[src/rtl/usb_rx_byte_fifo.sv]
// usb_rx_byte_fifo
// Receive-side byte buffer between the FT232H USB block and fabric consumers
// such as the LED display and the command decoder. The USB block signals each
// new byte with a rising edge on byte_received, and this FIFO turns every such
// edge into exactly one push. Bytes are stored until a consumer pops them.
// Everything runs on CLOCK_50 in one clock domain.
module usb_rx_byte_fifo #(
    parameter int DATA_W = 8,
    parameter int ADDR_W = 4
) (
    input  logic              CLOCK_50,
    input  logic              reset_n,
    input  logic              byte_received,
    input  logic [DATA_W-1:0] rx_data,
    input  logic              rd_en,
    output logic [DATA_W-1:0] dout,
    output logic              dout_valid,
    output logic              empty,
    output logic              full,
    output logic [ADDR_W:0]   count,
    output logic              overflow,
    input  logic              clr_overflow
);

    localparam int DEPTH = 2 ** ADDR_W;
    localparam logic [ADDR_W:0] DEPTH_CNT = (ADDR_W + 1)'(DEPTH);

    // Storage array. It is never reset, because stale contents cannot be
    // observed once both pointers and the count have been cleared.
    logic [DATA_W-1:0] mem_q [DEPTH];

    // Registered state and the next value of each register
    logic              br_q;
    logic [ADDR_W-1:0] wrPtr_q,     wrPtr_d;
    logic [ADDR_W-1:0] rdPtr_q,     rdPtr_d;
    logic [ADDR_W:0]   count_q,     count_d;
    logic [DATA_W-1:0] dout_q,      dout_d;
    logic              doutValid_q, doutValid_d;
    logic              overflow_q,  overflow_d;

    // Decoded events for the current cycle
    logic pushReq;
    logic popOk;
    logic pushOk;
    logic dropByte;

    // Both flags come only from the count register, so they are glitch-free.
    assign empty      = (count_q == '0);
    assign full       = (count_q == DEPTH_CNT);
    assign count      = count_q;
    assign dout       = dout_q;
    assign dout_valid = doutValid_q;
    assign overflow   = overflow_q;

    // Decodes the push and pop events. When the FIFO is full, a pop in the
    // same cycle frees a slot, so a coincident push is accepted and not dropped.
    always_comb begin
        pushReq  = byte_received & ~br_q;
        popOk    = rd_en & ~empty;
        pushOk   = pushReq & (~full | popOk);
        dropByte = pushReq & full & ~popOk;
    end

    // Computes the next pointers, count, output byte and overflow flag.
    // There is no bypass path: a byte pushed into an empty FIFO can be read
    // in the following cycle at the earliest.
    always_comb begin
        wrPtr_d     = wrPtr_q;
        rdPtr_d     = rdPtr_q;
        count_d     = count_q;
        dout_d      = dout_q;
        doutValid_d = 1'b0;
        overflow_d  = overflow_q;

        if (pushOk) begin
            wrPtr_d = wrPtr_q + ADDR_W'(1);
        end

        if (popOk) begin
            rdPtr_d     = rdPtr_q + ADDR_W'(1);
            dout_d      = mem_q[rdPtr_q];
            doutValid_d = 1'b1;
        end

        if (pushOk && !popOk) begin
            count_d = count_q + (ADDR_W + 1)'(1);
        end else if (popOk && !pushOk) begin
            count_d = count_q - (ADDR_W + 1)'(1);
        end

        // A drop in the same cycle as a clear leaves the flag set, so the
        // drop is never lost.
        if (dropByte) begin
            overflow_d = 1'b1;
        end else if (clr_overflow) begin
            overflow_d = 1'b0;
        end
    end

    // Control registers with synchronous reset. The edge register resets to 1
    // so that a byte_received level held high through reset is not taken as a
    // new byte. Reset overrides any rd_en that arrives in the same cycle.
    always_ff @(posedge CLOCK_50) begin
        if (!reset_n) begin
            br_q        <= 1'b1;
            wrPtr_q     <= '0;
            rdPtr_q     <= '0;
            count_q     <= '0;
            dout_q      <= '0;
            doutValid_q <= 1'b0;
            overflow_q  <= 1'b0;
        end else begin
            br_q        <= byte_received;
            wrPtr_q     <= wrPtr_d;
            rdPtr_q     <= rdPtr_d;
            count_q     <= count_d;
            dout_q      <= dout_d;
            doutValid_q <= doutValid_d;
            overflow_q  <= overflow_d;
        end
    end

    // Writes accepted bytes into storage. Writes are gated by reset so a byte
    // arriving during reset leaves the array untouched.
    always_ff @(posedge CLOCK_50) begin
        if (reset_n && pushOk) begin
            mem_q[wrPtr_q] <= rx_data;
        end
    end

endmodule
[config.mk]
export PLATFORM = ihp-sg13g2
export DESIGN_NAME = usb_rx_byte_fifo
export DESIGN_NICKNAME = d
export VERILOG_FILES = /design/src/rtl/usb_rx_byte_fifo.sv
export SDC_FILE = /design/constraint.sdc
export NUM_CORES = 1
export LEC_CHECK = 0
export BUFFER_PORTS_ARGS = -buffer_cell sg13g2_buf_1
export CELL_PAD_IN_SITES_DETAIL_PLACEMENT = 0
export CELL_PAD_IN_SITES_GLOBAL_PLACEMENT = 1
export CORE_MARGIN = 24
export CORE_UTILIZATION = 47
export DETAILED_ROUTE_END_ITERATION = 12
export HOLD_SLACK_MARGIN = 0.06
export PLACE_DENSITY = 0.82
export SKIP_CTS_REPAIR_TIMING = 1
export SYNTH_ARGS = -nofsm -noshare
export SYNTH_HDL_FRONTEND = slang
export SYNTH_SLANG_ARGS = --single-unit
[constraint.sdc]
create_clock -name CLOCK_50 -period 1.4 [get_ports CLOCK_50]
set_clock_uncertainty 0.15 [all_clocks]
set_input_delay 0 -clock CLOCK_50 [delete_from_list [all_inputs] [get_ports CLOCK_50]]
set_output_delay 0 -clock CLOCK_50 [all_outputs]
set_load 0.005 [all_outputs]
Word-level counts from Yosys, hierarchy flattened
Memory sizes are Yosys's and may differ from the RTL's. A register that Yosys moved wholly into a read port is not among the register bits.
Index checks and enable logic that the tools add are counted.

operators by class
  add/sub/neg operators = 4
  multipliers = 0
  divide/modulo/power cells = 0
  $lt $le $gt $ge = 0
  eq/ne operators = 1
  shift operators = 0
  multiplexer cells = 7
  bitwise gates (word level) = 10
  reduce and logical (&&, ||, !) cells = 9

operators with widths
  cell                                              number
  2-to-1 mux 5 bit                                  2
  adder 4 x 1 -> 4 bit, second input constant       2
  adder 5 x 1 -> 5 bit, second input constant       1
  AND 1 bit                                         5
  equality test 5 bit, second input constant        1
  logical NOT 5 bit                                 1
  2-to-1 mux 1 bit                                  5
  subtractor 5 x 1 -> 5 bit, second input constant  1
  NOT 1 bit                                         4
  nonzero test 2 bit                                2
  logical AND 1 bit                                 3
  logical NOT 1 bit                                 3
  bitwise OR 1 bit                                  1

word-level totals
  register bits after elaboration = 16
  bits in latches = 0
  bits in writable memories = 128
  memory bits (read-only) = 0
  input bits = 13
  output and inout port bits = 17
  logic and storage cells = 38
  memories = 1

memory list
  memory  depth  bits a word  read ports  clocked after memory_dff  write ports  RTL line  text
  mem_q   16     8            1           1                         1            30        logic [DATA_W-1:0] mem_q [DEPTH];

Logic depth before layout (Yosys ltp)
Gate-level depths: netlist of run 1.

  depth after elaboration = 9
  depth in mapped cells = 8
  mapped depth without buffers = 5

Worst setup path after synthesis of run 1
No wires, ideal clock.

  kind = register -> register
  start point = register count_q[0], in the netlist count[0]
  end point = memory mem_q[7][7]
  library setup time = 123 ps
  data arrival time = 1190 ps
  required time = 1127 ps
  setup slack = -63 ps
  stages on the path, launching flop included = 9
  buffers on the path = 3
  clock period less this slack = 1463 ps
  path through = dfrbpq_1 buf_8 or4_1 buf_4 nor3_2 nor3_2 nand2_1 buf_8 mux2_2

on the way
  word-level cells in the longest chain between the ends = 8
  elaborated cells between the ends (all ways) = 10
  those cells by class = 1 x eq/ne; 2 x mux; 5 x bitwise; 2 x reduce/logical

ends and longest elaborated chain
  item                                      RTL line  text
  from (decl)                               36        logic [ADDR_W:0] count_q, count_d;
  from (signal assigned)                    116       count_q <= count_d;
  logical NOT 5 bit                         48        assign empty = (count_q == '0);
  NOT 1 bit                                 59        popOk = rd_en & ~empty;
  AND 1 bit                                 59
  bitwise OR 1 bit *                        60        pushOk = pushReq & (~full | popOk);
  AND 1 bit *                               60
  logical AND 1 bit *                       126       if (reset_n && pushOk) begin
  2-to-1 mux 1 bit *                        126
  2-to-1 mux 1 bit (implied by the code) *  127       mem_q[wrPtr_q] <= rx_data;
  to (decl)                                 30

Mark *: on every way between the ends. The rest lies on a longest branch, timed or not.

Worst setup path after layout of run 1
  start point = register count_q[0], in the netlist count[0]
  end point = memory mem_q[8][4]

The elaborated chain is that of the path after synthesis.

==> out/metrics.yaml, run 1 <==
layout:
  fillers: 1315
  postLayoutCoreUtil_pct: 62.0
  fin_nets: 845
  multi_input_area_um2: 5180
  fin_cells: 838
  area_delta_synth_final_pct: 26.8
  seqCellArea_um2: 7450
  layout-drive-gt1-share_pct: 15.2
  diodes: 0
sta:
  period_minus_slack_ps: 1360
  setup_tns_ps: 0
  hold_violations: 0
  setup_violations: 0
  max_slew_margin_pct: 88.7
  worstMarginPinSlew_ps: 282
  period_share_pct: 96.9
  fmax_mhz: 737
  drv_slew: 0
  drv_fanout: 1
  rsz0062_at_grt: "yes"
  fin_ws_ps: 43.8
worst_hold_path:
  hold_path.class: "in -> reg"
worst_setup_path:
  rrSetupSlack_ps: 40
  r2r-end: "mem_q[8][4]$_DFFE_PP_"
  start_kind: "flip-flop"
  startpoint: "count[0]$_SDFFE_PN0P_"
  reg2reg_depth: 7
  r2r_start: "count[0]$_SDFFE_PN0P_"
  path_class: "reg -> reg"
  arrival_ps: 1450
  critical_path.endpoint_type: "flip-flop"
  cp.required_ps: 1500
  cp_max_fo: 8
  setup.worst_path.end: "mem_q[8][4]$_DFFE_PP_"
pwr:
  combPwrFrac_pct: 10.4
  p_total_uw: 12500
  internal_power_uw: 10300
  leakagePower_uw: 0.776
  ir_drop_mv: 12.1
  powerDensity_nw_per_um2: 740
  switching_power_uw: 2180
  p_seq_share_pct: 50.5
  switching_share_pct: 17.4
  power_frac_clock_pct: 39.1
grt:
  grt_pass1_wl_um: 37300
  track_usage_pct: 6.87
  grt_antenna_before_repair: 0
  grt_pass1_vias: 5316
  overflow: 0
  grt_start_max_net_pins: 17
place:
  place_inst: 765
  place_hpwl_um: 17600
  io_buffer_count: 29
  post-place-ws_ps: -101
  gp_congestion: 0.459
logic_synthesis:
  synth_top_area_share_pct: 55.8
  synth_flop_cell: "dfrbpq_1"
  synth_area_per_cell_um2: 24.1
  synth.cell_area_um2: 13300
  syn_inst: 554
  netlist_top_cells_count: "mux2_1 (157), dfrbpq_1 (152), nand2_1 (32), buf_1 (31)"
  yosys.area.top_type: "dfrbpq_1"
  yosysSeqAreaShare_pct: 55.8
  yosys_warnings: 1
  ys_top_cells_by_area: "dfrbpq_1 (56%), mux2_1 (21%), mux4_1 (4.6%)"
  ys_types: 34
  yosys_register_bits: 152
  synth.most_common_cell: "mux2_1"
route:
  num_vias: 4786
  routed_wl_um: 23700
  antenna_left: 0
  drc: 0
  wl_per_cell_um: 28.3
  dr.pass1.iters: 4
  first_iter_violations: 168
  viasPerCell: 5.71
die:
  ios: 30
  initial_core_util_pct: 48.9
  rows: 43
  fp.dieH_um: 216
  core_area_um2: 27300
  die_w_um: 216
  dieArea_um2: 46900
  taps: 0
clocking:
  clockBufferDepth: 3
  h-tree-depth: 5
  clkTransAtPathRegs_ps: 30
  root_buffer: "buf_8"
  cts_tree: "built"
  clock_latency_ps: 370
  cts_buffers: 49
  numClockSinks: 152
flow_run:
  cap_violations: 0
outcome:
  violations: "max-fanout violations"
  status: "finished, violations left"
per-stage QoR:
step / hold slack [ps] / instance area (um^2)
2_1_floorplan: -53.2 / 14500
3_3_place_gp: 47.0 / 15000
3_5_place_dp: 47.3 / 15000
4_1_cts: -352 / 16500
5_1_grt: 77.2 / 16900
6_report: 72.1 / 16900
layout by cell type (no fill, tap or decap), types with 6 or more instances in the layout:
| cell type | instances |
|---|---|
| a22oi_1 | 16 |
| nor3_2 | 6 |
| nand4_1 | 6 |
| mux4_1 | 16 |
| nand2_1 | 21 |
| inv_1 | 15 |
| buf_8 | 59 |
| mux2_1 | 157 |
| nor2_1 | 18 |
| o21ai_1 | 11 |
| buf_4 | 6 |
| buf_1 | 70 |
| tiehi | 152 |
| nor3_1 | 6 |
| nand2_2 | 11 |
| dlygate4sd3_1 | 14 |
| buf_16 | 16 |
| nor2b_1 | 6 |
| a21oi_1 | 14 |
| nand3_1 | 7 |
| buf_2 | 16 |
| and4_1 | 6 |
| nand3b_1 | 7 |
| dfrbpq_1 | 150 |
flip-flops by register name, indices dropped and copies added, names as in the netlist:
register    flops
br_q            1
count           5
dout            8
dout_valid      1
mem_q         128
overflow        1
rdPtr_q         4
wrPtr_q         4
critical path, cell delays in order, from the launching register on:
cell      delay [ps]
dfrbpq_2         180
or4_1            220
nor3_2           140
buf_8            130
nor4_2            60
nand2_1           80
buf_8            110
mux2_1           160
cell type report:
type                       instances  area share, %
inverter                           9          0.332
clock inverter                     8          0.257
multi-input combinational        336           30.6
sequential                       152           44.0
clock buffer                      49           8.89
timing repair buffer             132           9.35
tie                              152           6.52
cells by family (layout without fill, tap and decap cells):
group / Yosys count / in the layout / share of synthesized area (%)
compound gates: 43 / 43 / 3.22
xor+xnor: 10 / 10 / 1.09
buf+inv: 65 / 198 / 5.86
flops: 152 / 152 / 55.8
mux: 176 / 176 / 26.4
other cells: 1 / 152 / 0.0544
simple gates: 107 / 107 / 7.58
power groups by stage:
stage          Combinational (uW)  Clock, uW  Sequential, uW
2_1_floorplan                 875          0            6350
3_3_place_gp                 1230          0            6360
3_5_place_dp                 1250          0            6370
4_1_cts                      1260       4940            6320
5_1_grt                      1420       5140            6340
6_report                     1300       4890            6320
metal layers:
| metal | global-route usage, % | up-vias | wire [um] |
|---|---|---|---|
| Metal1 | - | 2530 | - |
| Metal2 | 16.9 | 2197 | 12900 |
| Metal3 | 11.2 | 59 | 10400 |
| Metal4 | 0 | 0 | 377 |
| Metal5 | 0 | - | 0 |
worst min path at each step:
stage | start | cells past startpoint | endpoint | slack (ps)
2_1_floorplan | byte_received | 1 | br_q$_SDFF_PN1_ | -50
3_5_place_dp | byte_received | 2 | br_q$_SDFF_PN1_ | 50
3_3_place_gp | byte_received | 2 | br_q$_SDFF_PN1_ | 50
4_1_cts | byte_received | 2 | br_q$_SDFF_PN1_ | -350
5_1_grt | reset_n | 4 | wrPtr_q[0]$_SDFFE_PN0P_ | 80
6_report | reset_n | 4 | wrPtr_q[1]$_SDFFE_PN0P_ | 70
(Power assumes the default switching activity.)
==> run 2, diff against run 1 <==
--- a/config.mk
+++ b/config.mk
@@ -6,13 +6,13 @@
 export NUM_CORES = 1
 export LEC_CHECK = 0
 export BUFFER_PORTS_ARGS = -buffer_cell sg13g2_buf_1
-export CELL_PAD_IN_SITES_DETAIL_PLACEMENT = 0
+export CELL_PAD_IN_SITES_DETAIL_PLACEMENT = 1
 export CELL_PAD_IN_SITES_GLOBAL_PLACEMENT = 1
 export CORE_MARGIN = 24
 export CORE_UTILIZATION = 47
 export DETAILED_ROUTE_END_ITERATION = 12
 export HOLD_SLACK_MARGIN = 0.06
-export PLACE_DENSITY = 0.82
+export PLACE_DENSITY = 0.74
 export SKIP_CTS_REPAIR_TIMING = 1
 export SYNTH_ARGS = -nofsm -noshare
 export SYNTH_HDL_FRONTEND = slang
==> run 2 against run 1 <==
The run still ends with max-fanout violations unresolved. Sequential share of layout area rose by 0.31 points. Power down 0.16%. Design area shrank 0.68%. Maximum frequency fell by 2.3%. Non-clock buffer count fell by 4. Flip-flop and latch count stayed put. Largest cell class unchanged. Largest power group unchanged.
==> out/metrics.yaml, run 2 (same netlist as run 1, synthesis figures left out) <==
sta:
  rsz0062_at_grt: "yes"  # unchanged
  period_minus_slack_ps: 1390  # was 1360 ps
  fmax_mhz: 720  # was 737 MHz
  drv_slew: 0  # unchanged
  holdWs_ps: 86.2  # was 72.1 ps
  setup_violations: 0  # unchanged
  period_share_pct: 99.1  # was 96.9%
  worstMarginPinSlew_ps: 420  # was 282 ps
  drv_fanout: 1  # unchanged
  max_slew_margin_pct: 83.3  # was 88.7%
  hold_violations: 0  # unchanged
route:
  num_vias: 4865  # was 4,786
  dr.pass1.iters: 4  # unchanged
  first_iter_violations: 308  # was 168
  routed_wl_um: 25800  # was 23,700 um
  antenna_left: 0  # unchanged
  drc: 0  # unchanged
  viasPerCell: 5.83  # was 5.71
  wl_per_cell_um: 31.0  # was 28.3 um
layout:
  multi_input_area_um2: 5150  # was 5180 um^2
  diodes: 0  # unchanged
  final_common_cell: "mux2_1"  # unchanged
  fin_cells: 834  # was 838
  layout-drive-gt1-share_pct: 13.2  # was 15.2%
  area_delta_synth_final_pct: 26.0  # was 26.8%
  fin_nets: 841  # was 845
  fillers: 1564  # was 1,315
  largest_register: "mem_q"  # unchanged
  seqCellArea_um2: 7450  # about the same
  largest_register_ff_count: 128  # unchanged
  final_cell_mix: "mux2_1 (157), tiehi (152), dfrbpq_1 (149)"  # was mux2_1 (157), tiehi (152), dfrbpq_1 (150)
die:
  fp.dieH_um: 216  # unchanged
  core_area_um2: 27300  # unchanged
  rows: 43  # unchanged
  dieArea_um2: 46900  # unchanged
  taps: 0  # unchanged
  die_w_um: 216  # unchanged
  initial_core_util_pct: 48.9  # unchanged
  ios: 30  # unchanged
worst_setup_path:
  cp_slowest_stage_delay_ps: 230  # was 220 ps
  critPathBufInv: 3  # was 2
  r2r_start: "count[1]$_SDFFE_PN0P_"  # was count[0]$_SDFFE_PN0P_
  r2r-end: "mem_q[0][3]$_DFFE_PP_"  # was mem_q[8][4]$_DFFE_PP_
  path_class: "reg -> reg"  # unchanged
  cp.required_ps: 1500  # about the same
  critical_path.endpoint_type: "flip-flop"  # unchanged
  reg2reg_depth: 7  # unchanged
  cp_max_fo: 7  # was 8
  path_delay_family: "simple AND/OR/NAND/NOR gates"  # unchanged
  startpoint: "count[1]$_SDFFE_PN0P_"  # was count[0]$_SDFFE_PN0P_
  setup.worst_path.end: "mem_q[0][3]$_DFFE_PP_"  # was mem_q[8][4]$_DFFE_PP_
  start_kind: "flip-flop"  # unchanged
  slowest_stage: "or4_1"  # unchanged
  path_cells: "or4_1, nor3_2, buf_8, buf_1, nand3b_1, buf_2, mux2_1"  # was or4_1, nor3_2, buf_8, nor4_2, nand2_1, buf_8, mux2_1
  rrSetupSlack_ps: 10  # was 40 ps
  arrival_ps: 1490  # was 1450 ps
  cp.depth: 7  # unchanged
grt:
  grt_pass1_wl_um: 39800  # was 37,300 um
  track_usage_pct: 7.46  # was 6.87%
  overflow: 0  # unchanged
  grt_pass1_vias: 5317  # was 5,316
  grt_start_max_net_pins: 17  # unchanged
  grt_antenna_before_repair: 0  # unchanged
worst_hold_path:
  hold_path.class: "in -> reg"  # unchanged
  hold_depth: 5  # was 4
flow_run:
  cap_violations: 0  # unchanged
place:
  place_inst: 757  # was 765
  io_buffer_count: 29  # unchanged
  place_hpwl_um: 18700  # was 17,600 um
  gp_congestion: 0.458  # was 0.459
outcome:
  status: "finished, violations left"  # unchanged
  violations: "max-fanout violations"  # unchanged
clocking:
  cts_buffers: 49  # unchanged
  clock_latency_ps: 370  # about the same
  h-tree-depth: 5  # unchanged
  root_buffer: "buf_8"  # unchanged
  cts_tree: "built"  # unchanged
  clkTransAtPathRegs_ps: 30  # about the same
  clockBufferDepth: 3  # unchanged
  numClockSinks: 152  # unchanged
pwr:
  powerDensity_nw_per_um2: 744  # was 740 nW/um^2
  leakagePower_uw: 0.704  # was 0.776 uW
  ir_drop_mv: 11.1  # was 12.1 mV
-- run 2: tightest hold or removal path, cell delays in order --
cell and delay [ps]:
dlygate4sd3_1 350, buf_1 70, inv_1 30, a22oi_1 80, nor2_1 40
-- run 2: metrics by stage --
stage / total power (uW) / utilization [%] / setup WS, ps / TNS (ps) / area, um^2
6_report: 12500 / 61.5 / 12.0 / 0 / 16800
5_1_grt: 12900 / 61.5 / -67.7 / -2350 / 16800
4_1_cts: 12500 / 60.1 / -111 / -1570 / 16400
3_5_place_dp: 7580 / 54.4 / -63.5 / -369 / 14900
3_3_place_gp: 7540 / 54.4 / -38.3 / -201 / 14900
2_1_floorplan: 7220 / - / -42.1 / -3800 / 14500
-- run 2: area by class of cell --
| cell class | count | share of cell area (%) |
|---|---|---|
| clock buffers | 49 | 8.95 |
| flip-flops and latches | 152 | 44.3 |
| multi-input cells | 336 | 30.7 |
| repair buffers | 128 | 8.88 |
| clock inverters | 8 | 0.259 |
| inverters | 9 | 0.335 |
| tie cells | 152 | 6.56 |
-- run 2: worst min-delay path by stage --
stage | start | to | slack, ps
5_1_grt | clr_overflow | overflow$_SDFFE_PN0P_ | 80
4_1_cts | byte_received | br_q$_SDFF_PN1_ | -350
3_5_place_dp | byte_received | br_q$_SDFF_PN1_ | 60
2_1_floorplan | byte_received | br_q$_SDFF_PN1_ | -50
6_report | clr_overflow | overflow$_SDFFE_PN0P_ | 90
3_3_place_gp | byte_received | br_q$_SDFF_PN1_ | 50
-- run 2: routing by layer --
metal | wire, um | track usage, % | share of wire [%]
Metal4 | 229 | 0.00923 | 0.89
Metal5 | 12 | 0 | 0.046
Metal3 | 11200 | 11.6 | 43
Metal2 | 14400 | 19.0 | 56
-- run 2: power breakdown --
part           total (uW)  internal, uW  switching, uW
clock network        4890          3400           1490
registers            6350          6230            112
logic                1260           664            597
==> run 3, diff against run 2 <==
--- a/config.mk
+++ b/config.mk
@@ -11,6 +11,7 @@
 export CORE_MARGIN = 24
 export CORE_UTILIZATION = 47
 export DETAILED_ROUTE_END_ITERATION = 12
+export GPL_TIMING_DRIVEN = 0
 export HOLD_SLACK_MARGIN = 0.06
 export PLACE_DENSITY = 0.74
 export SKIP_CTS_REPAIR_TIMING = 1
==> run 3 against run 2 <==
Cell count increased by 1.6%. Die area did not move. The flow finishes with violations (max-fanout violations, negative setup slack). Maximum frequency down 11%. Non-clock buffer count increased by 13. Utilization is 2.1 points higher. Power rose by 4.7%. Via count increased by 4.7%. Critical path type unchanged.
==> out/metrics.yaml, run 3 (same netlist as run 1, synthesis figures left out) <==
outcome:
  status: "finished, violations left"  # unchanged
  violations: "max-fanout violations, negative setup slack"  # was max-fanout violations
layout:
  final_cell_mix: "mux2_1 (157), tiehi (152), dfrbpq_1 (147)"  # was mux2_1 (157), tiehi (152), dfrbpq_1 (149)
  diodes: 0  # unchanged
  seqCellArea_um2: 7460  # was 7450 um^2
  largest_register: "mem_q"  # unchanged
  fin_cells: 847  # was 834
  fillers: 1503  # was 1,564
  layout-drive-gt1-share_pct: 17.5  # was 13.2%
  fin_nets: 854  # was 841
  largest_register_ff_count: 128  # unchanged
  area_delta_synth_final_pct: 30.3  # was 26.0%
  finalInstanceArea_um2: 17400  # was 16,800 um^2
  final_common_cell: "mux2_1"  # unchanged
  multi_input_area_um2: 5210  # was 5150 um^2
sta:
  setup_tns_ps: -14640  # was 0 ps
  period_share_pct: 112  # was 99.1%
  holdWs_ps: 25.9  # was 86.2 ps
  max_slew_margin_pct: 84.0  # was 83.3%
  drv_fanout: 1  # unchanged
  period_minus_slack_ps: 1570  # was 1390 ps
  drv_slew: 0  # unchanged
  hold_violations: 0  # unchanged
  fin_ws_ps: -168  # was 12.0 ps
  rsz0062_at_grt: "yes"  # unchanged
  setup_violations: 141  # was 0
  worstMarginPinSlew_ps: 402  # was 420 ps
  fmax_mhz: 638  # was 720 MHz
place:
  dpl_cell_area_um2: 14800  # was 14,900 um^2
  place_inst: 750  # was 757
  gp_congestion: 0.454  # was 0.458
  place_hpwl_um: 20500  # was 18,700 um
  io_buffer_count: 20  # was 29
clocking:
  clkTransAtPathRegs_ps: 30  # about the same
  clock_latency_ps: 370  # about the same
  clockBufferDepth: 3  # unchanged
  cts_buffers: 49  # unchanged
  cts_tree: "built"  # unchanged
  root_buffer: "buf_8"  # unchanged
  h-tree-depth: 5  # unchanged
  numClockSinks: 152  # unchanged
die:
  dieArea_um2: 46900  # unchanged
  initial_core_util_pct: 48.9  # unchanged
  rows: 43  # unchanged
  ios: 30  # unchanged
  fp.dieH_um: 216  # unchanged
  die_w_um: 216  # unchanged
  core_area_um2: 27300  # unchanged
  taps: 0  # unchanged
route:
  drc: 0  # unchanged
  wl_per_cell_um: 35.0  # was 31.0 um
  num_vias: 5092  # was 4,865
  dr.pass1.iters: 4  # unchanged
  antenna_left: 0  # unchanged
  viasPerCell: 6.01  # was 5.83
  routed_wl_um: 29600  # was 25,800 um
  first_iter_violations: 210  # was 308
pwr:
  ir_drop_mv: 12.2  # was 11.1 mV
  p_total_uw: 13100  # was 12,500 uW
  leakagePower_uw: 0.690  # was 0.704 uW
  powerDensity_nw_per_um2: 753  # was 744 nW/um^2
worst_setup_path:
  startpoint: "count[2]$_SDFFE_PN0P_"  # was count[1]$_SDFFE_PN0P_
  start_kind: "flip-flop"  # unchanged
  setup.worst_path.end: "mem_q[8][4]$_DFFE_PP_"  # was mem_q[0][3]$_DFFE_PP_
  path_class: "reg -> reg"  # unchanged
  critical_path.endpoint_type: "flip-flop"  # unchanged
  cp_max_fo: 8  # was 7
  arrival_ps: 1670  # was 1490 ps
  reg2reg_depth: 10  # was 7
  r2r_start: "count[2]$_SDFFE_PN0P_"  # was count[1]$_SDFFE_PN0P_
  cp.required_ps: 1500  # about the same
  r2r-end: "mem_q[8][4]$_DFFE_PP_"  # was mem_q[0][3]$_DFFE_PP_
  rrSetupSlack_ps: -170  # was 10 ps
flow_run:
  cap_violations: 0  # unchanged
grt:
  grt_antenna_before_repair: 0  # unchanged
  track_usage_pct: 8.19  # was 7.46%
  overflow: 0  # unchanged
  grt_pass1_wl_um: 42700  # was 39,800 um
  grt_pass1_vias: 5487  # was 5,317
  grt_start_max_net_pins: 17  # unchanged
worst_hold_path:
  hold_path.class: "in -> reg"  # unchanged
-- run 3: how the worst min path moves through the flow --
stage | startpoint | to | cells after the start
3_3_place_gp | rd_en | dout_valid$_SDFF_PN0_ | 3
4_1_cts | rd_en | dout_valid$_SDFF_PN0_ | 3
3_5_place_dp | rd_en | dout_valid$_SDFF_PN0_ | 3
2_1_floorplan | byte_received | br_q$_SDFF_PN1_ | 1
5_1_grt | reset_n | mem_q[8][5]$_DFFE_PP_ | 6
6_report | reset_n | mem_q[12][7]$_DFFE_PP_ | 6
-- run 3: cell type report --
class	instances	area share (%)
Sequential cell	152	42.9
Timing Repair Buffer	87	6.66
Inverter	9	0.324
Buffer	54	4.85
Tie cell	152	6.35
Clock inverter	8	0.251
Clock buffer	49	8.66
Multi-Input combinational cell	336	30.0
-- run 3: critical path: stages, from the launching register on --
cell      delay, ps
dfrbpq_1        190
buf_8            90
or4_1           210
buf_8            90
nor3_2          110
buf_8           120
nor4_2           50
buf_2           100
nand2_2          50
buf_8           110
mux2_1          170
-- run 3: per-layer routing --
metal	wire length [um]	up-vias	global-route usage (%)
Metal5	0	-	0
Metal4	837	0	0.166
Metal3	13100	86	13.5
Metal2	15700	2447	19.8
Metal1	-	2559	-
-- run 3: through the flow --
stage,utilization [%],setup slack (ps)
final,63.6,-168
after global routing,63.6,-270
after CTS,59.8,-636
after detailed placement,54.1,-619
after global placement,53.5,-414
after floorplan,-,-42.1
-- run 3: report_power, final --
group	internal, uW	switching, uW
registers	6230	96.7
clock network	3400	1530
logic	1030	787
total	10700	2410
